--- config.mk ---
export PLATFORM = asap7
export DESIGN_NAME = dbscan_point_store_flat
export DESIGN_NICKNAME = d
export VERILOG_FILES = /design/src/rtl/dbscan_pkg.sv /design/src/rtl/dbscan_point_store_if.sv /design/src/rtl/dbscan_label_ram.sv /design/src/rtl/dbscan_point_store.sv /design/src/flat_wrapper.sv
export SDC_FILE = /design/constraint.sdc
export NUM_CORES = 1
export LEC_CHECK = 0
export ABC_AREA = 1
export BUFFER_PORTS_ARGS = -buffer_cell BUFx2_ASAP7_75t_R
export CELL_PAD_IN_SITES_DETAIL_PLACEMENT = 2
export CELL_PAD_IN_SITES_GLOBAL_PLACEMENT = 2
export CORE_ASPECT_RATIO = 0.7
export CORE_MARGIN = 0.75
export CORE_UTILIZATION = 36
export CORNER = BC
export CTS_BUF_LIST = BUFx16f_ASAP7_75t_R
export DETAILED_ROUTE_END_ITERATION = 7
export HOLD_SLACK_MARGIN = 8.0
export PLACE_DENSITY_LB_ADDON = 0.1
export SYNTH_ARGS = -nofsm -noshare
export SYNTH_HDL_FRONTEND = slang
export SYNTH_HIERARCHICAL = 1
export SYNTH_MINIMUM_KEEP_SIZE = 0
export SYNTH_SLANG_ARGS = --single-unit
--- constraint.sdc ---
# times in ps, capacitances in fF
create_clock -name clk -period 350 [get_ports clk]
set_clock_uncertainty 15 [all_clocks]
set_input_delay 17.5 -clock clk [delete_from_list [all_inputs] [get_ports clk]]
set_output_delay 17.5 -clock clk [all_outputs]
set_load 1 [all_outputs]
--- src/rtl/dbscan_pkg.sv ---
`default_nettype none
// ============================================================================
// Package     : dbscan_pkg
// Description : Shared constants for the DBSCAN point store: FSM state
//               encoding and the reserved "unclassified" label value.
// Revision    : 1.0 - initial release
// ============================================================================
package dbscan_pkg;

  // FSM state encoding shared by the store and anything that decodes it
  localparam int unsigned STATE_W = 2;
  localparam logic [STATE_W-1:0] IDLE  = 2'd0;
  localparam logic [STATE_W-1:0] CLEAR = 2'd1;
  localparam logic [STATE_W-1:0] LOAD  = 2'd2;
  localparam logic [STATE_W-1:0] READY = 2'd3;

  // Label value meaning "not yet assigned to a cluster"
  localparam int unsigned LABEL_UNCLASSIFIED = 0;

endpackage : dbscan_pkg
`default_nettype wire

--- src/rtl/dbscan_point_store_if.sv ---
`default_nettype none
// ============================================================================
// Interface   : dbscan_point_store_if
// Description : Control, point-stream, read-port and label-write bundle of
//               the DBSCAN point store. slave = store side, master = user.
// Revision    : 1.0 - initial release
// ============================================================================
interface dbscan_point_store_if #(
  parameter int N  = 16,
  parameter int CW = 8,
  parameter int LW = 4,
  parameter int AW = $clog2(N)
);

  // control
  logic          load_start;
  logic          rescan;
  // point stream
  logic          in_valid;
  logic          in_ready;
  logic [CW-1:0] in_x;
  logic [CW-1:0] in_y;
  logic [CW-1:0] in_z;
  logic          in_last;
  // status
  logic [AW:0]   count;
  logic          busy;
  logic          ready;
  logic          overflow;
  // read ports
  logic [AW-1:0] raddr_i;
  logic [AW-1:0] raddr_j;
  logic [CW-1:0] xi, yi, zi;
  logic [CW-1:0] xj, yj, zj;
  logic [LW-1:0] li, lj;
  logic          core_i, core_j;
  logic          vld_i, vld_j;
  // label/core write port
  logic          we_label;
  logic          we_core;
  logic [AW-1:0] waddr;
  logic [LW-1:0] wlabel;
  logic          wcore;

  modport slave (
    input  load_start, rescan,
    input  in_valid, in_x, in_y, in_z, in_last,
    output in_ready,
    output count, busy, ready, overflow,
    input  raddr_i, raddr_j,
    output xi, yi, zi, xj, yj, zj, li, lj, core_i, core_j, vld_i, vld_j,
    input  we_label, we_core, waddr, wlabel, wcore
  );

  modport master (
    output load_start, rescan,
    output in_valid, in_x, in_y, in_z, in_last,
    input  in_ready,
    input  count, busy, ready, overflow,
    output raddr_i, raddr_j,
    input  xi, yi, zi, xj, yj, zj, li, lj, core_i, core_j, vld_i, vld_j,
    output we_label, we_core, waddr, wlabel, wcore
  );

endinterface : dbscan_point_store_if
`default_nettype wire

--- src/rtl/dbscan_label_ram.sv ---
`default_nettype none
// ============================================================================
// Module      : dbscan_label_ram
// Description : N x (label + core) register array. One write port with
//               independent label/core enables, two registered read ports
//               with write-first forwarding; a read whose valid is low
//               registers zeros.
// Revision    : 1.0 - initial release
// ============================================================================
module dbscan_label_ram #(
  parameter int N  = 16,
  parameter int LW = 4,
  parameter int AW = $clog2(N)
) (
  input  wire logic          clk,
  input  wire logic          rst_n,
  input  wire logic          i_we_label,
  input  wire logic          i_we_core,
  input  wire logic [AW-1:0] i_waddr,
  input  wire logic [LW-1:0] i_wlabel,
  input  wire logic          i_wcore,
  input  wire logic [AW-1:0] i_raddr_i,
  input  wire logic [AW-1:0] i_raddr_j,
  input  wire logic          i_rvld_i,
  input  wire logic          i_rvld_j,
  output logic      [LW-1:0] o_li,
  output logic      [LW-1:0] o_lj,
  output logic               o_core_i,
  output logic               o_core_j
);

  logic [LW-1:0] r_label [N];
  logic          r_core  [N];

  logic [LW-1:0] w_li, w_lj;
  logic          w_ci, w_cj;

  // Array storage: label and core fields are written independently
  always_ff @(posedge clk) begin
    if (i_we_label) r_label[i_waddr] <= i_wlabel;
    if (i_we_core)  r_core[i_waddr]  <= i_wcore;
  end

  // Write-first forwarding: a same-cycle write to the read address wins
  always_comb begin
    w_li = r_label[i_raddr_i];
    w_lj = r_label[i_raddr_j];
    w_ci = r_core[i_raddr_i];
    w_cj = r_core[i_raddr_j];
    if (i_we_label && (i_waddr == i_raddr_i)) w_li = i_wlabel;
    if (i_we_label && (i_waddr == i_raddr_j)) w_lj = i_wlabel;
    if (i_we_core  && (i_waddr == i_raddr_i)) w_ci = i_wcore;
    if (i_we_core  && (i_waddr == i_raddr_j)) w_cj = i_wcore;
  end

  // Registered read outputs, zeroed when the address is beyond count
  always_ff @(posedge clk or negedge rst_n) begin
    if (!rst_n) begin
      o_li     <= '0;
      o_lj     <= '0;
      o_core_i <= 1'b0;
      o_core_j <= 1'b0;
    end else begin
      o_li     <= i_rvld_i ? w_li : '0;
      o_lj     <= i_rvld_j ? w_lj : '0;
      o_core_i <= i_rvld_i & w_ci;
      o_core_j <= i_rvld_j & w_cj;
    end
  end

endmodule : dbscan_label_ram
`default_nettype wire

--- src/rtl/dbscan_point_store.sv ---
`default_nettype none
// ============================================================================
// Module      : dbscan_point_store
// Description : Point store for the DBSCAN core. Loads up to N 3-D points
//               from a valid/ready stream, serves two registered read ports
//               and clears labels/core flags with an N-cycle sweep.
// Revision    : 1.0 - initial release
// ============================================================================
module dbscan_point_store
  import dbscan_pkg::*;
#(
  parameter int N  = 16,
  parameter int CW = 8,
  parameter int LW = 4,
  parameter int AW = $clog2(N)
) (
  input wire logic           clk,
  input wire logic           rst_n,
  dbscan_point_store_if.slave bus
);

  localparam logic [AW:0]   c_cap  = (AW+1)'(N);
  localparam logic [AW-1:0] c_last = AW'(N - 1);
  localparam logic [LW-1:0] c_lbl0 = LW'(LABEL_UNCLASSIFIED);

  logic [STATE_W-1:0] r_state;
  logic [AW:0]        r_count;
  logic               r_overflow;
  logic               r_load_after;
  logic [AW-1:0]      r_clr_ptr;

  logic [CW-1:0] r_x [N];
  logic [CW-1:0] r_y [N];
  logic [CW-1:0] r_z [N];

  logic          w_in_ready, w_hs, w_full_offer, w_ctrl, w_wr_ok;
  logic          w_vld_i, w_vld_j;
  logic          w_ram_we_label, w_ram_we_core, w_ram_wcore;
  logic [AW-1:0] w_ram_waddr;
  logic [LW-1:0] w_ram_wlabel;

  assign w_in_ready   = (r_state == LOAD) && (r_count < c_cap);
  assign w_hs         = bus.in_valid && w_in_ready;
  assign w_full_offer = (r_state == LOAD) && bus.in_valid && (r_count == c_cap);
  assign w_ctrl       = bus.load_start || bus.rescan;
  // A control pulse in READY drops any write issued in the same cycle
  assign w_wr_ok      = (r_state == READY) && !w_ctrl && ({1'b0, bus.waddr} < r_count);
  assign w_vld_i      = {1'b0, bus.raddr_i} < r_count;
  assign w_vld_j      = {1'b0, bus.raddr_j} < r_count;

  assign bus.in_ready = w_in_ready;
  assign bus.count    = r_count;
  assign bus.overflow = r_overflow;
  assign bus.busy     = (r_state == CLEAR) || (r_state == LOAD);
  assign bus.ready    = (r_state == READY);

  // Label RAM write mux: the clear sweep owns the port while in CLEAR
  always_comb begin
    w_ram_we_label = bus.we_label && w_wr_ok;
    w_ram_we_core  = bus.we_core  && w_wr_ok;
    w_ram_waddr    = bus.waddr;
    w_ram_wlabel   = bus.wlabel;
    w_ram_wcore    = bus.wcore;
    if (r_state == CLEAR) begin
      w_ram_we_label = 1'b1;
      w_ram_we_core  = 1'b1;
      w_ram_waddr    = r_clr_ptr;
      w_ram_wlabel   = c_lbl0;
      w_ram_wcore    = 1'b0;
    end
  end

  // Control FSM, point counter, overflow flag and clear pointer
  always_ff @(posedge clk or negedge rst_n) begin
    if (!rst_n) begin
      r_state      <= IDLE;
      r_count      <= '0;
      r_overflow   <= 1'b0;
      r_load_after <= 1'b0;
      r_clr_ptr    <= '0;
    end else begin
      case (r_state)
        IDLE: begin
          if (bus.load_start) begin
            r_state      <= CLEAR;
            r_count      <= '0;
            r_overflow   <= 1'b0;
            r_load_after <= 1'b1;
            r_clr_ptr    <= '0;
          end
        end
        CLEAR: begin
          if (r_clr_ptr == c_last) begin
            r_state   <= r_load_after ? LOAD : READY;
            r_clr_ptr <= '0;
          end else begin
            r_clr_ptr <= r_clr_ptr + 1'b1;
          end
        end
        LOAD: begin
          if (w_hs) begin
            r_count <= r_count + 1'b1;
            if (bus.in_last) r_state <= READY;
          end else if (w_full_offer) begin
            r_overflow <= 1'b1;
            if (bus.in_last) r_state <= READY;
          end
        end
        READY: begin
          if (bus.load_start) begin
            r_state      <= CLEAR;
            r_count      <= '0;
            r_overflow   <= 1'b0;
            r_load_after <= 1'b1;
            r_clr_ptr    <= '0;
          end else if (bus.rescan) begin
            r_state      <= CLEAR;
            r_load_after <= 1'b0;
            r_clr_ptr    <= '0;
          end
        end
        default: r_state <= IDLE;
      endcase
    end
  end

  // Coordinate storage: accepted points are appended at address count
  always_ff @(posedge clk) begin
    if (w_hs) begin
      r_x[r_count[AW-1:0]] <= bus.in_x;
      r_y[r_count[AW-1:0]] <= bus.in_y;
      r_z[r_count[AW-1:0]] <= bus.in_z;
    end
  end

  // Registered coordinate reads and valid flags for both ports
  always_ff @(posedge clk or negedge rst_n) begin
    if (!rst_n) begin
      bus.xi    <= '0;
      bus.yi    <= '0;
      bus.zi    <= '0;
      bus.xj    <= '0;
      bus.yj    <= '0;
      bus.zj    <= '0;
      bus.vld_i <= 1'b0;
      bus.vld_j <= 1'b0;
    end else begin
      bus.xi    <= w_vld_i ? r_x[bus.raddr_i] : '0;
      bus.yi    <= w_vld_i ? r_y[bus.raddr_i] : '0;
      bus.zi    <= w_vld_i ? r_z[bus.raddr_i] : '0;
      bus.xj    <= w_vld_j ? r_x[bus.raddr_j] : '0;
      bus.yj    <= w_vld_j ? r_y[bus.raddr_j] : '0;
      bus.zj    <= w_vld_j ? r_z[bus.raddr_j] : '0;
      bus.vld_i <= w_vld_i;
      bus.vld_j <= w_vld_j;
    end
  end

  dbscan_label_ram #(
    .N  (N),
    .LW (LW),
    .AW (AW)
  ) u_label_ram (
    .clk        (clk),
    .rst_n      (rst_n),
    .i_we_label (w_ram_we_label),
    .i_we_core  (w_ram_we_core),
    .i_waddr    (w_ram_waddr),
    .i_wlabel   (w_ram_wlabel),
    .i_wcore    (w_ram_wcore),
    .i_raddr_i  (bus.raddr_i),
    .i_raddr_j  (bus.raddr_j),
    .i_rvld_i   (w_vld_i),
    .i_rvld_j   (w_vld_j),
    .o_li       (bus.li),
    .o_lj       (bus.lj),
    .o_core_i   (bus.core_i),
    .o_core_j   (bus.core_j)
  );

endmodule : dbscan_point_store
`default_nettype wire

--- src/flat_wrapper.sv ---
// flat-port wrapper written by rule: the top's interface ports become plain ports
module dbscan_point_store_flat import dbscan_pkg::*;
#(
  parameter int N  = 16,
  parameter int CW = 8,
  parameter int LW = 4,
  parameter int AW = $clog2(N)
)
  (clk, rst_n, bus_load_start, bus_rescan, bus_in_valid, bus_in_x, bus_in_y, bus_in_z, bus_in_last, bus_in_ready, bus_count, bus_busy, bus_ready, bus_overflow, bus_raddr_i, bus_raddr_j, bus_xi, bus_yi, bus_zi, bus_xj, bus_yj, bus_zj, bus_li, bus_lj, bus_core_i, bus_core_j, bus_vld_i, bus_vld_j, bus_we_label, bus_we_core, bus_waddr, bus_wlabel, bus_wcore);
  dbscan_point_store_if #(.N(N), .CW(CW), .LW(LW), .AW(AW)) bus_i ();
  input wire logic clk;
  input wire logic rst_n;
  input wire logic [$bits(bus_i.load_start)-1:0] bus_load_start;
  input wire logic [$bits(bus_i.rescan)-1:0] bus_rescan;
  input wire logic [$bits(bus_i.in_valid)-1:0] bus_in_valid;
  input wire logic [$bits(bus_i.in_x)-1:0] bus_in_x;
  input wire logic [$bits(bus_i.in_y)-1:0] bus_in_y;
  input wire logic [$bits(bus_i.in_z)-1:0] bus_in_z;
  input wire logic [$bits(bus_i.in_last)-1:0] bus_in_last;
  output wire logic [$bits(bus_i.in_ready)-1:0] bus_in_ready;
  output wire logic [$bits(bus_i.count)-1:0] bus_count;
  output wire logic [$bits(bus_i.busy)-1:0] bus_busy;
  output wire logic [$bits(bus_i.ready)-1:0] bus_ready;
  output wire logic [$bits(bus_i.overflow)-1:0] bus_overflow;
  input wire logic [$bits(bus_i.raddr_i)-1:0] bus_raddr_i;
  input wire logic [$bits(bus_i.raddr_j)-1:0] bus_raddr_j;
  output wire logic [$bits(bus_i.xi)-1:0] bus_xi;
  output wire logic [$bits(bus_i.yi)-1:0] bus_yi;
  output wire logic [$bits(bus_i.zi)-1:0] bus_zi;
  output wire logic [$bits(bus_i.xj)-1:0] bus_xj;
  output wire logic [$bits(bus_i.yj)-1:0] bus_yj;
  output wire logic [$bits(bus_i.zj)-1:0] bus_zj;
  output wire logic [$bits(bus_i.li)-1:0] bus_li;
  output wire logic [$bits(bus_i.lj)-1:0] bus_lj;
  output wire logic [$bits(bus_i.core_i)-1:0] bus_core_i;
  output wire logic [$bits(bus_i.core_j)-1:0] bus_core_j;
  output wire logic [$bits(bus_i.vld_i)-1:0] bus_vld_i;
  output wire logic [$bits(bus_i.vld_j)-1:0] bus_vld_j;
  input wire logic [$bits(bus_i.we_label)-1:0] bus_we_label;
  input wire logic [$bits(bus_i.we_core)-1:0] bus_we_core;
  input wire logic [$bits(bus_i.waddr)-1:0] bus_waddr;
  input wire logic [$bits(bus_i.wlabel)-1:0] bus_wlabel;
  input wire logic [$bits(bus_i.wcore)-1:0] bus_wcore;
  assign bus_i.load_start = bus_load_start;
  assign bus_i.rescan = bus_rescan;
  assign bus_i.in_valid = bus_in_valid;
  assign bus_i.in_x = bus_in_x;
  assign bus_i.in_y = bus_in_y;
  assign bus_i.in_z = bus_in_z;
  assign bus_i.in_last = bus_in_last;
  assign bus_in_ready = bus_i.in_ready;
  assign bus_count = bus_i.count;
  assign bus_busy = bus_i.busy;
  assign bus_ready = bus_i.ready;
  assign bus_overflow = bus_i.overflow;
  assign bus_i.raddr_i = bus_raddr_i;
  assign bus_i.raddr_j = bus_raddr_j;
  assign bus_xi = bus_i.xi;
  assign bus_yi = bus_i.yi;
  assign bus_zi = bus_i.zi;
  assign bus_xj = bus_i.xj;
  assign bus_yj = bus_i.yj;
  assign bus_zj = bus_i.zj;
  assign bus_li = bus_i.li;
  assign bus_lj = bus_i.lj;
  assign bus_core_i = bus_i.core_i;
  assign bus_core_j = bus_i.core_j;
  assign bus_vld_i = bus_i.vld_i;
  assign bus_vld_j = bus_i.vld_j;
  assign bus_i.we_label = bus_we_label;
  assign bus_i.we_core = bus_we_core;
  assign bus_i.waddr = bus_waddr;
  assign bus_i.wlabel = bus_wlabel;
  assign bus_i.wcore = bus_wcore;
  dbscan_point_store #(.N(N), .CW(CW), .LW(LW), .AW(AW)) u_core (.clk(clk), .rst_n(rst_n), .bus(bus_i));
endmodule
## After elaboration in Yosys (flattened, before gate mapping)

Memories as Yosys holds them, arrays and structs flattened.
Index checks and enable logic that the tools add are counted.

- Reduce and logical (&&, ||, !) cells: 25
- Multiplexer cells: 48
- Add/sub/neg operators: 2
- Magnitude comparators: 4
- Equality and inequality tests: 15
- Bitwise operators: 2

Operators by type and width:

| kind | count |
|---|---|
| 8-bit 2-to-1 mux | 6 |
| 4-bit 2-to-1 mux | 10 |
| 1-bit 2-to-1 mux | 18 |
| 4-bit by 5-bit less-than comparator with 1-bit output | 3 |
| 2-bit 2-to-1 mux | 7 |
| 1-bit logical AND | 12 |
| 4-bit one-hot mux with 3 select lines | 1 |
| 5-bit 2-to-1 mux | 2 |
| 5-bit one-hot mux with 2 select lines | 1 |
| 3-bit AND reduction | 3 |
| 4-bit equality test | 2 |
| 2-bit one-hot mux with 4 select lines | 1 |
| 4-bit AND reduction | 2 |
| 2-bit by 1-bit != test with 1-bit output (second input constant) | 3 |
| 2-bit != test (second input constant) | 3 |
| 5-bit by 1-bit adder with 5-bit output (second input constant) | 1 |
| 5-bit equality test (second input constant) | 1 |
| 5-bit less-than comparator (second input constant) | 1 |
| 4-bit by 1-bit adder with 4-bit output (second input constant) | 1 |
| 2-bit equality test (second input constant) | 2 |
| 4-bit equality test (second input constant) | 1 |
| 1-bit one-hot mux with 2 select lines | 2 |
| 2-bit nonzero test | 2 |
| 3-bit by 1-bit != test with 1-bit output (second input constant) | 1 |
| 8 further kinds | 10 |

- Bits in writable memories: 464
- Output and inout port bits: 69
- Word-level logic and storage cells: 118
- Flip-flop bits (word level): 73
- Input port bits: 49
- Memories kept: 5

Memory list:

| name | words | width | read ports | clocked after memory_dff | write ports | RTL line | text |
|---|---|---|---|---|---|---|---|
| u_core.r_x | 16 | 8 | 2 | 0 | 1 | dbscan_point_store.sv:32 | `logic [CW-1:0] r_x [N];` |
| u_core.r_y | 16 | 8 | 2 | 0 | 1 | dbscan_point_store.sv:33 | `logic [CW-1:0] r_y [N];` |
| u_core.r_z | 16 | 8 | 2 | 0 | 1 | dbscan_point_store.sv:34 | `logic [CW-1:0] r_z [N];` |
| u_core.u_label_ram.r_label | 16 | 4 | 2 | 0 | 1 | dbscan_label_ram.sv:32 | `logic [LW-1:0] r_label [N];` |
| u_core.u_label_ram.r_core | 16 | 1 | 2 | 0 | 1 | dbscan_label_ram.sv:33 | `logic r_core [N];` |

## Depth between registers and ports, before layout

Gate-level depths: netlist of the first run.

- Depth in word-level cells: 9
- Gate-level depth with buffers: 12
- Gate-level depth less buffers: 10

## Hierarchy

Netlist of the first run, hierarchy kept.

Modules (own cells, without submodules):

| module | area an instance (sq um) | times used | cells each | seq. area each (sq um) |
|---|---|---|---|---|
| dbscan_point_store | 425.430 | 1 | 3507 | 135.856 |
| dbscan_label_ram | 90.250 | 1 | 722 | 27.119 |

## Worst setup path after synthesis of the first run

No wires, ideal clock.

- Path type: reg2reg
- Start point: register u_core.r_state[0]
- End point: memory u_core.u_label_ram.r_label[2][0]
- Clock period less this slack: 295.9 ps
- Required time: 319.9 ps
- Setup time: 15.1 ps
- Stages on the path, launching flop included: 12
- Path slack: 54.1 ps
- Buffers on the path: 5
- Arrival time: 265.8 ps
- Cell sequence: DFFASRHQNx1 > INVx3 > NAND2x1 > BUFx2 > BUFx2 > AO21x1 > BUFx6f > BUFx3 > OR5x1 > BUFx6f > NAND2x1 > OA21x2

- Elaborated cells on any way between the ends: 10
- Classes of those cells: 2 x eq/ne; 5 x mux; 3 x reduce/logical

RTL lines:

| what | RTL line | text |
|---|---|---|
| start: declaration | dbscan_point_store.sv:26 | `logic [STATE_W-1:0] r_state;` |
| start signal: assignment | dbscan_point_store.sv:94 | `r_state <= r_load_after ? LOAD : READY;` |
| 2-bit by 1-bit equality test with 1-bit output | dbscan_point_store.sv:64 | `if (r_state == CLEAR) begin` |
| 4-bit 2-to-1 mux | dbscan_point_store.sv:64 |  |
| net u_core.w_ram_waddr[2] | dbscan_point_store.sv:39 | `logic [AW-1:0] w_ram_waddr;` |
| end: declaration | dbscan_label_ram.sv:32 |  |

The timed path passes the listed nets, and every way through them passes these cells.

## Worst setup path after layout of the first run

- Start point: register u_core.r_state[0]
- End point: register u_core.u_label_ram.o_lj[2]

- Elaborated cells on any way between the ends: 12
- Classes of those cells: 3 x eq/ne; 5 x mux; 4 x reduce/logical

RTL lines:

| what | RTL line | text |
|---|---|---|
| 2-bit by 1-bit equality test with 1-bit output | dbscan_point_store.sv:64 |  |
| 4-bit 2-to-1 mux | dbscan_point_store.sv:64 |  |
| net u_core.w_ram_waddr[2] | dbscan_point_store.sv:39 |  |
| 4-bit equality test | dbscan_label_ram.sv:51 | `if (i_we_label && (i_waddr == i_raddr_j)) w_lj = i_wlabel;` |
| 1-bit logical AND | dbscan_label_ram.sv:51 |  |
| 4-bit 2-to-1 mux | dbscan_label_ram.sv:51 |  |
| 4-bit 2-to-1 mux | dbscan_label_ram.sv:65 | `o_lj <= i_rvld_j ? w_lj : '0;` |
| end signal: assignment | dbscan_label_ram.sv:65 |  |
| end: declaration | dbscan_label_ram.sv:27 | `output logic [LW-1:0] o_lj,` |

The timed path passes the listed nets, and every way through them passes these cells.
A chain may end at the register's enable or synchronous reset.

==> flow_summary.ini, run 1 <==
[route]
viasPerCell = 8.26
drt-initial-drc-count = 477
drtAntennaViolNets = 0
wl_per_cell_um = 3.54
drt_first_pass_iters = 4
vias = 39574
drt_wl_total_um = 17000
drc = 0

[layout]
final_common_cell = OAI21x1
most-common-layout-cells = OAI21x1, AOI21x1, NAND2x1
synthToLayoutAreaGrowth_pct = 7.02
multi_input_area_um2 = 298
final_util = 0.387
final_area_um2 = 552
drive_gt1_frac = 0.182
regArea_um2 = 163
fill_cells = 8726
diodes = 0
final_net_count = 4525

[floorplanning]
die_h_um = 33.2
ioPinCount = 118
die_w_um = 46.7
num_rows = 117
start_util = 0.361
die-area_um2 = 1550
core_area_um2 = 1430

[placed_design]
post-place-ws_ps = 31.3
placed_cell_area_um2 = 520
routabilityCongestion = 0.556
hpwl_um = 10500
port_buffers = 117

[worst_setup_path]
critPathKind = reg2reg
cp_slowest_stage_delay_ps = 61
worstPathMaxFanout = 11
rrSetupSlack_ps = 12
endpoint = u_core/u_label_ram/o_lj[2]$_DFF_PN0_
regToRegStartpoint = u_core/r_state[0]$_DFFE_PN0P_
crit_required_ps = 386
startpoint = u_core/r_state[0]$_DFFE_PN0P_
worstPathCellList = INVx3 -> NAND2x2 -> NOR2x1 -> AO21x1 -> BUFx3 -> XNOR2x2 -> NAND2x1 -> NOR3x1 -> AOI21x1 -> BUFx2 -> AOI21x1 -> BUFx2
reg2reg_depth = 12
worstPathBufferInverterCount = 4
critical-path-top-delay-family = buffers and inverters
critical_path_arrival_ps = 374
cpMaxStageDelayCell = DFFASRHQNx1
critPathCaptureType = register
cp-start-kind = register
r2r-end = u_core/u_label_ram/o_lj[2]$_DFF_PN0_
worst-path-stages = 12

[sta]
fin_ws_ps = 12.2
rsz0062_at_grt = no
slew_viol_final = 0
worst_pin_slew_ps = 218
hold_ws_ps = 20.2
setup_viol = 0
fin_crit_sh = 0.965
final_hold_viol_count = 0
fmax_mhz = 2960
max_slew_margin = 0.319
fin_tns_setup_ps = 0
fin_crit_ps = 338

[pwr]
leakage_uw = 0.325
p_per_area_nw_per_um2 = 14600
vdd_drop_max_mv = 5.05

[grt]
grt_pass1_vias = 35939
track_usage = 0.130
grt_pass1_wl_um = 24100
grt_max_degree = 58
grt_overflow_total = 0

[synth]
yosysWarnings = 34
postSynthAreaPerCell_um2 = 0.122
synth_comb_area_leader = compound AO/OA/AOI/OAI gates
synth_compound_area_frac = 0.411
synth-async-reset-ratio = 0.136
synthFlopType = DFFHQNx1
synth-simple-area-share = 0.160
yosys.area_share.xor_xnor = 0.00560
synth.distinct_cells = 35
ys_ff_latch = 537
ys_seq_area_frac = 0.316
synth_area_um2 = 516
synth_fa_ha_area_frac = 0
postSynthCellCount = 4229

[clocking]
clkSlewWorstSetupHoldPaths_ps = 14
clockBufferDepth = 3
cts-root-buf = BUFx16f
cts_buffers = 34
cts_sinks = 537
h-tree-depth = 2
insertion_delay_ps = 67
cts_tree = done
postCtsSetupBuffers = 0

[run]
cap_violations = 0

[min_path]
hold_depth = 7
hp-class = in2reg

[outcome]
status = finished, final reports clean
[tightest hold or removal path: stages]
cell and delay (ps):
BUFx2 11, BUFx2 12, BUFx2 12, BUFx2 16
AO21x1 16, NAND2x1 20, OAI21x1 8
[metal layers]
metal / global-route usage / vias up / wire length [um]
M3: 0.259 / 1538 / 8010
M5: 0.0121 / 0 / 195
M4: 0.0155 / 194 / 914
M2: 0.345 / 23641 / 7850
M1: - / 14201 / -
M6: 0 / 0 / 0
M7: 0 / - / 0
[sequential cells by signal (all words and copies together) (netlist names), 2 cells and up]
| signal | count |
|---|---|
| u_core/bus.zj | 8 |
| u_core/u_label_ram/o_li | 4 |
| u_core/u_label_ram/r_core | 16 |
| u_core/bus.zi | 8 |
| u_core/r_state | 2 |
| u_core/bus.xj | 8 |
| u_core/bus.yi | 8 |
| u_core/r_x | 128 |
| u_core/bus.count | 5 |
| u_core/u_label_ram/r_label | 64 |
| u_core/u_label_ram/o_lj | 4 |
| u_core/r_y | 128 |
| u_core/r_clr_ptr | 4 |
| u_core/r_z | 128 |
| u_core/bus.xi | 8 |
| u_core/bus.yj | 8 |
[cells by family (layout without fill, tap and decap cells)]
group | Yosys count | after routing
xor gates and xnor gates | 18 | 18
AOI/OAI and AO/OA | 1880 | 1880
DFF | 537 | 537
buffers and inverters | 886 | 1085
other | 2 | 73
and+or+nand+nor | 906 | 906
[cell type report]
| class | count | share of cell area |
|---|---|---|
| Timing Repair Buffer | 509 | 0.0778 |
| Tap cell | 293 | 0.0155 |
| Sequential cell | 537 | 0.295 |
| Tie cell | 73 | 0.00579 |
| Multi-Input combinational cell | 2804 | 0.539 |
| Clock inverter | 22 | 0.00254 |
| Inverter | 517 | 0.0421 |
| Clock buffer | 37 | 0.0215 |
[what timing repair did]
action	4_1_cts	5_1_grt
hold buffers	253	0
setup endpoints to repair	0	1
hold endpoints to repair	539	0
resized for setup	0	1
[how the worst min path moves through the flow]
stage	start	endpoint	slack, ps
final	bus_in_valid	u_core/bus.count[3]$_DFFE_PN0P_	20
after global routing	bus_in_valid	u_core/bus.count[3]$_DFFE_PN0P_	17
after CTS	bus_in_valid	u_core/bus.count[3]$_DFFE_PN0P_	8
after detailed placement	bus_in_z[7]	u_core/r_z[15][7]$_DFFE_PP_	21
after global placement	bus_in_z[7]	u_core/r_z[15][7]$_DFFE_PP_	21
after floorplan	rst_n	u_core/bus.count[0]$_DFFE_PN0P_	-14
[report_power, final]
part	switching, uW	internal (uW)	total (uW)
clock network	942	987	1930
logic	1680	1120	2800
registers	399	2910	3310
[synth_stat cells, types with 12 or more instances]
cell type	count	share of area
DFFASRHQNx1	73	0.054
OR5x1	14	0.0032
NAND2x2	18	0.0051
BUFx3	60	0.010
INVx1	500	0.042
BUFx6f	34	0.0096
OA21x2	151	0.030
AND2x2	30	0.0051
NAND2x1	557	0.094
BUFx4f	14	0.0032
DFFHQNx1	464	0.26
AO21x1	179	0.030
AOI21x1	638	0.14
AND3x1	12	0.0020
BUFx2	247	0.035
NOR2x1	246	0.042
OAI21x1	905	0.20
[per-stage QoR]
| stage | cells | total power (uW) |
|---|---|---|
| 2_1_floorplan | 4300 | 5760 |
| 3_3_place_gp | 4480 | 6040 |
| 3_5_place_dp | 4480 | 6050 |
| 4_1_cts | 4792 | 8060 |
| 5_1_grt | 4792 | 8280 |
| 6_report | 4792 | 8040 |
Note: power is estimated with default switching activity, not from simulation.
==> inputs of run 2 (changes only) <==
Settings changed: REMOVE_ABC_BUFFERS set to 1.
Clock period 350 ps to 290 ps, I/O delays scaled along.
==> run 2 against run 1 <==
Compared with the run above:
- first-iteration DRC count increased by 5.0%
- die area unchanged
- combinational power increased by 25%
- power increased by 20%
- highest routed layer unchanged
==> flow_summary.ini, run 2 (same netlist as run 1, synthesis figures left out) <==
[outcome]
status = finished, final reports clean

[pwr]
p_per_area_nw_per_um2 = 17100
p_switching_uw = 3680
vdd_drop_max_mv = 7.47
internal_power_uw = 5960
sequentialPowerShare = 0.414
p_sw_frac = 0.381
power.total_uw = 9640
comb_power_share = 0.362
clkPwrFrac = 0.224
leakage_uw = 0.337

[clocking]
clockBufferDepth = 3
cts_buffers = 30
cts-root-buf = BUFx16f
insertion_delay_ps = 73
h-tree-depth = 1
cts_tree = done
clkSlewWorstSetupHoldPaths_ps = 16
cts_sinks = 537

[sta]
final_hold_viol_count = 0
fin_crit_ps = 285
slew_viol_final = 0
rsz0062_at_grt = no
worst_pin_slew_ps = 249
fin_crit_sh = 0.983
hold_ws_ps = 15.2
setup_viol = 0
max_slew_margin = 0.222
fmax_mhz = 3510

[floorplanning]
start_util = 0.361
die_w_um = 46.7
core_area_um2 = 1430
ioPinCount = 118
die-area_um2 = 1550
die_h_um = 33.2
num_rows = 117

[route]
viasPerCell = 8.31
m2_length_um = 8340
drt-initial-drc-count = 501
drtAntennaViolNets = 0
drt_wl_total_um = 17700
drc = 0
vias = 40777
wl_per_cell_um = 3.60
drt_first_pass_iters = 5
top_layer_used = M5
wl_m3_um = 8040
route.m4.wl_um = 1100

[worst_setup_path]
critical-path-top-delay-family = buffers and inverters
cp_slowest_stage_delay_ps = 49
worstPathBufferInverterCount = 3
worstPathCellList = BUFx3 -> NOR2x2 -> AND3x2 -> BUFx3 -> NAND2x2 -> BUFx6f -> OAI21x1 -> OAI21x1
critical_path_arrival_ps = 334
critPathCaptureType = register
worstPathMaxFanout = 25
cpMaxStageDelayCell = DFFASRHQNx1
crit_required_ps = 339
critPathKind = reg2reg
cp-start-kind = register

[min_path]
hp-class = in2reg

[layout]
final_net_count = 4641
final_common_cell = OAI21x1
fill_cells = 8928
diodes = 0
final_area_um2 = 563
most-common-layout-cells = OAI21x1, AOI21x1, NAND2x1
drive_gt1_frac = 0.205
synthToLayoutAreaGrowth_pct = 9.13

[grt]
track_usage = 0.135
grt_pass1_wl_um = 24900
grt_max_degree = 86
grt_overflow_total = 0
grt_pass1_vias = 36451

[run]
cap_violations = 0

[placed_design]
routabilityCongestion = 0.568
placed_cell_area_um2 = 530
hpwl_um = 11800
port_buffers = 117
==> run 2: cell type report <==
type,count,area [um^2],share of cell area
Clock buffer,32,10.3,0.0182
Clock inverter,24,1.50,0.00267
Inverter,517,23.3,0.0413
Multi-Input combinational cell,2804,298,0.529
Sequential cell,537,163,0.290
Tap cell,293,8.54,0.0152
Tie cell,73,3.19,0.00567
Timing Repair Buffer,629,55.2,0.0980
==> run 2: layer usage <==
metal  track usage  vias up
M6               0        0
M3           0.257     1756
M2           0.367    24421
M5         0.00930        0
M1               -    14433
M7               0        -
M4          0.0210      167
==> run 2: worst paths after layout <==
check | slack (ps) | depth (start not counted) | to | startpoint
max | 5 | 8 | u_core/r_z[1][2]$_DFFE_PP_ | u_core/r_state[1]$_DFFE_PN0P_
min | 15 | 8 | u_core/r_x[15][6]$_DFFE_PP_ | bus_in_x[6]
max reg2reg | 5 | 8 | u_core/r_z[1][2]$_DFFE_PP_ | u_core/r_state[1]$_DFFE_PN0P_
min reg2reg | 29 | 3 | u_core/r_z[3][2]$_DFFE_PP_ | u_core/r_z[3][2]$_DFFE_PP_
max in group asynchronous | 197 | 7 | u_core/bus.yi[7]$_DFF_PN0_ | rst_n
min in group asynchronous | 23 | 7 | u_core/bus.xi[7]$_DFF_PN0_ | rst_n
==> run 2: timing repair <==
item | 4_1_cts | 5_1_grt
pin swaps | 1 | 1
hold endpoints to repair | 608 | 0
setup endpoints to repair | 8 | 62
setup buffers | 0 | 2
hold buffers | 276 | 0
resized for setup | 2 | 5
==> run 2: stage by stage <==
stage                     setup WS [ps]  cells  utilization  setup TNS [ps]
after floorplan                    -395   3931            -          -84008
after global placement             7.18   4575        0.371               0
after detailed placement           3.57   4575        0.371               0
after CTS                         0.249   4907        0.394               0
after global routing             0.0285   4909        0.394               0
final                              5.05   4909        0.394               0
==> run 2: worst min-delay path, stage by stage <==
cell and delay [ps]:
BUFx2 10, BUFx2 12, BUFx2 12, BUFx2 12, BUFx2 12, BUFx2 13, BUFx2 13, OA21x2 16
==> run 2: power by group through the flow <==
stage               Clock (uW)  Combinational (uW)  Sequential [uW]
global placement             0                3270             4080
detailed placement           0                3300             4080
floorplan                    0                2720             4030
global route              2260                3650             4020
CTS                       2180                3460             3990
finish                    2160                3490             3990
==> inputs of run 3 (changes only) <==
Settings changed: BUFFER_PORTS_ARGS -buffer_cell BUFx2_ASAP7_75t_R to -buffer_cell BUFx4_ASAP7_75t_R, CORE_MARGIN 0.75 to 1.
==> run 3 against run 2 <==
Compared with the run above:
- setup slack gained 9.3 ps
- count of clock-buffer cells in the layout unchanged
- final cell count shrank 0.37%
- cell area grew 0.37%
- core utilization rose by 0.49 points
- die area is 2.6% higher
- highest routed layer unchanged
- routed wire length is 0.92% lower
- sequential share of layout area down 0.11 points
- clock power barely moved
- critical path type unchanged
- largest power group unchanged
- sequential power about the same
- combinational power hardly changed
- via count decreased by 0.54%
==> flow_summary.ini, run 3 (same netlist as run 1, synthesis figures left out) <==
[sta]
worst_pin_slew_ps = 197
fmax_mhz = 3630
fin_crit_sh = 0.951
rsz0062_at_grt = no
max_slew_margin = 0.383
fin_crit_ps = 276
final_hold_viol_count = 0
slew_viol_final = 0
fin_ws_ps = 14.3
setup_viol = 0

[min_path]
hp-class = in2reg

[pwr]
vdd_drop_max_mv = 7.79
p_per_area_nw_per_um2 = 17200
leakage_uw = 0.341

[clocking]
cts_tree = done
h-tree-depth = 1
clockBufferDepth = 3
postCtsSetupBuffers = 0
clkSlewWorstSetupHoldPaths_ps = 17
cts_sinks = 537
cts-root-buf = BUFx16f
insertion_delay_ps = 74
cts_buffers = 31

[layout]
final_area_um2 = 565
final_common_cell = OAI21x1
final_cells = 4891
drive_gt1_frac = 0.202
synthToLayoutAreaGrowth_pct = 9.54
final_net_count = 4625
most-common-layout-cells = OAI21x1, AOI21x1, NAND2x1
fill_cells = 8763
diodes = 0

[placed_design]
port_buffers = 117
post-place-ws_ps = 8.21
hpwl_um = 11700
placed_cell_area_um2 = 533
routabilityCongestion = 0.575
dp.cells = 4571

[floorplanning]
die-area_um2 = 1590
die_h_um = 33.7
start_util = 0.364
ioPinCount = 118
die_w_um = 47.2
core_area_um2 = 1420
num_rows = 116

[route]
m2_length_um = 8220
drtAntennaViolNets = 0
wl_m3_um = 8030
drt_wl_total_um = 17500
drc = 0
viasPerCell = 8.29
top_layer_used = M5
vias = 40558
route.m4.wl_um = 1060
drt-initial-drc-count = 432
wl_per_cell_um = 3.58
drt_first_pass_iters = 5

[grt]
grt_pass1_vias = 36227
track_usage = 0.129
grt_max_degree = 44
grt_pass1_wl_um = 24700
grt_overflow_total = 0

[worst_setup_path]
worstPathMaxFanout = 9
critPathKind = reg2reg
crit_required_ps = 336
cp-start-kind = register
critPathCaptureType = register
critical_path_arrival_ps = 321

[run]
cap_violations = 0

[outcome]
status = finished, final reports clean
-- run 3: path summary, 6_finish.rpt --
path / startpoint / endpoint / slack [ps] / cells after the start
setup / recovery: u_core/r_state[1]$_DFFE_PN0P_ / u_core/u_label_ram/r_label[0][2]$_DFFE_PP_ / 14 / 9
hold / removal: bus_raddr_i[2] / u_core/bus.yi[2]$_DFF_PN0_ / 13 / 7
setup reg to reg: u_core/r_state[1]$_DFFE_PN0P_ / u_core/u_label_ram/r_label[0][2]$_DFFE_PP_ / 14 / 9
hold reg to reg: u_core/u_label_ram/r_label[3][3]$_DFFE_PP_ / u_core/u_label_ram/r_label[3][3]$_DFFE_PP_ / 27 / 1
max in group asynchronous: rst_n / u_core/bus.zj[5]$_DFF_PN0_ / 182 / 7
min in group asynchronous: rst_n / u_core/bus.xi[2]$_DFF_PN0_ / 17 / 6
-- run 3: per-stage QoR --
stage | total power [uW] | TNS, ps | hold WS, ps | utilization
6_report | 9690 | 0 | 12.9 | 0.399
5_1_grt | 9980 | 0 | 11.4 | 0.399
4_1_cts | 9700 | 0 | 8.28 | 0.399
3_5_place_dp | 7410 | 0 | 19.9 | 0.376
3_3_place_gp | 7390 | 0 | 19.5 | 0.376
2_1_floorplan | 6750 | -84008 | -17.4 | -
-- run 3: cell type report --
class                      instances  area [um^2]  share of cell area
multi-input combinational       2804          298               0.527
sequential                       537          163               0.289
timing repair buffer             612         56.7               0.100
inverter                         517         23.3              0.0412
clock buffer                      32         10.3              0.0182
tap                              291         8.49              0.0150
tie                               73         3.19             0.00565
clock inverter                    25         2.19             0.00387
-- run 3: metal layers --
metal / vias up / GRT usage
M1: 14402 / -
M2: 24294 / 0.352
M3: 1701 / 0.250
M4: 161 / 0.0177
M5: 0 / 0.00924
M6: 0 / 0
M7: - / 0
-- run 3: power breakdown --
part	switching, uW	total (uW)	internal (uW)
sequential	470	3980	3510
clock	1140	2190	1050
combinational	2090	3520	1430
total	3700	9690	5990
-- run 3: worst max-delay path, stage by stage (launching register included) --
cell	delay [ps]
DFFASRHQNx1	50
BUFx3	26
NOR2x1	12
AND2x2	17
OAI21x1	12
OAI21x1	15
INVx2	17
OR5x1	55
NAND2x1	16
OA21x2	17
-- run 3: repair_timing --
| action | 4_1_cts | 5_1_grt |
|---|---|---|
| endpoints found under the hold margin | 597 | 0 |
| gates resized for setup | 0 | 14 |
| setup endpoints to repair | 0 | 50 |
| hold buffers | 263 | 0 |
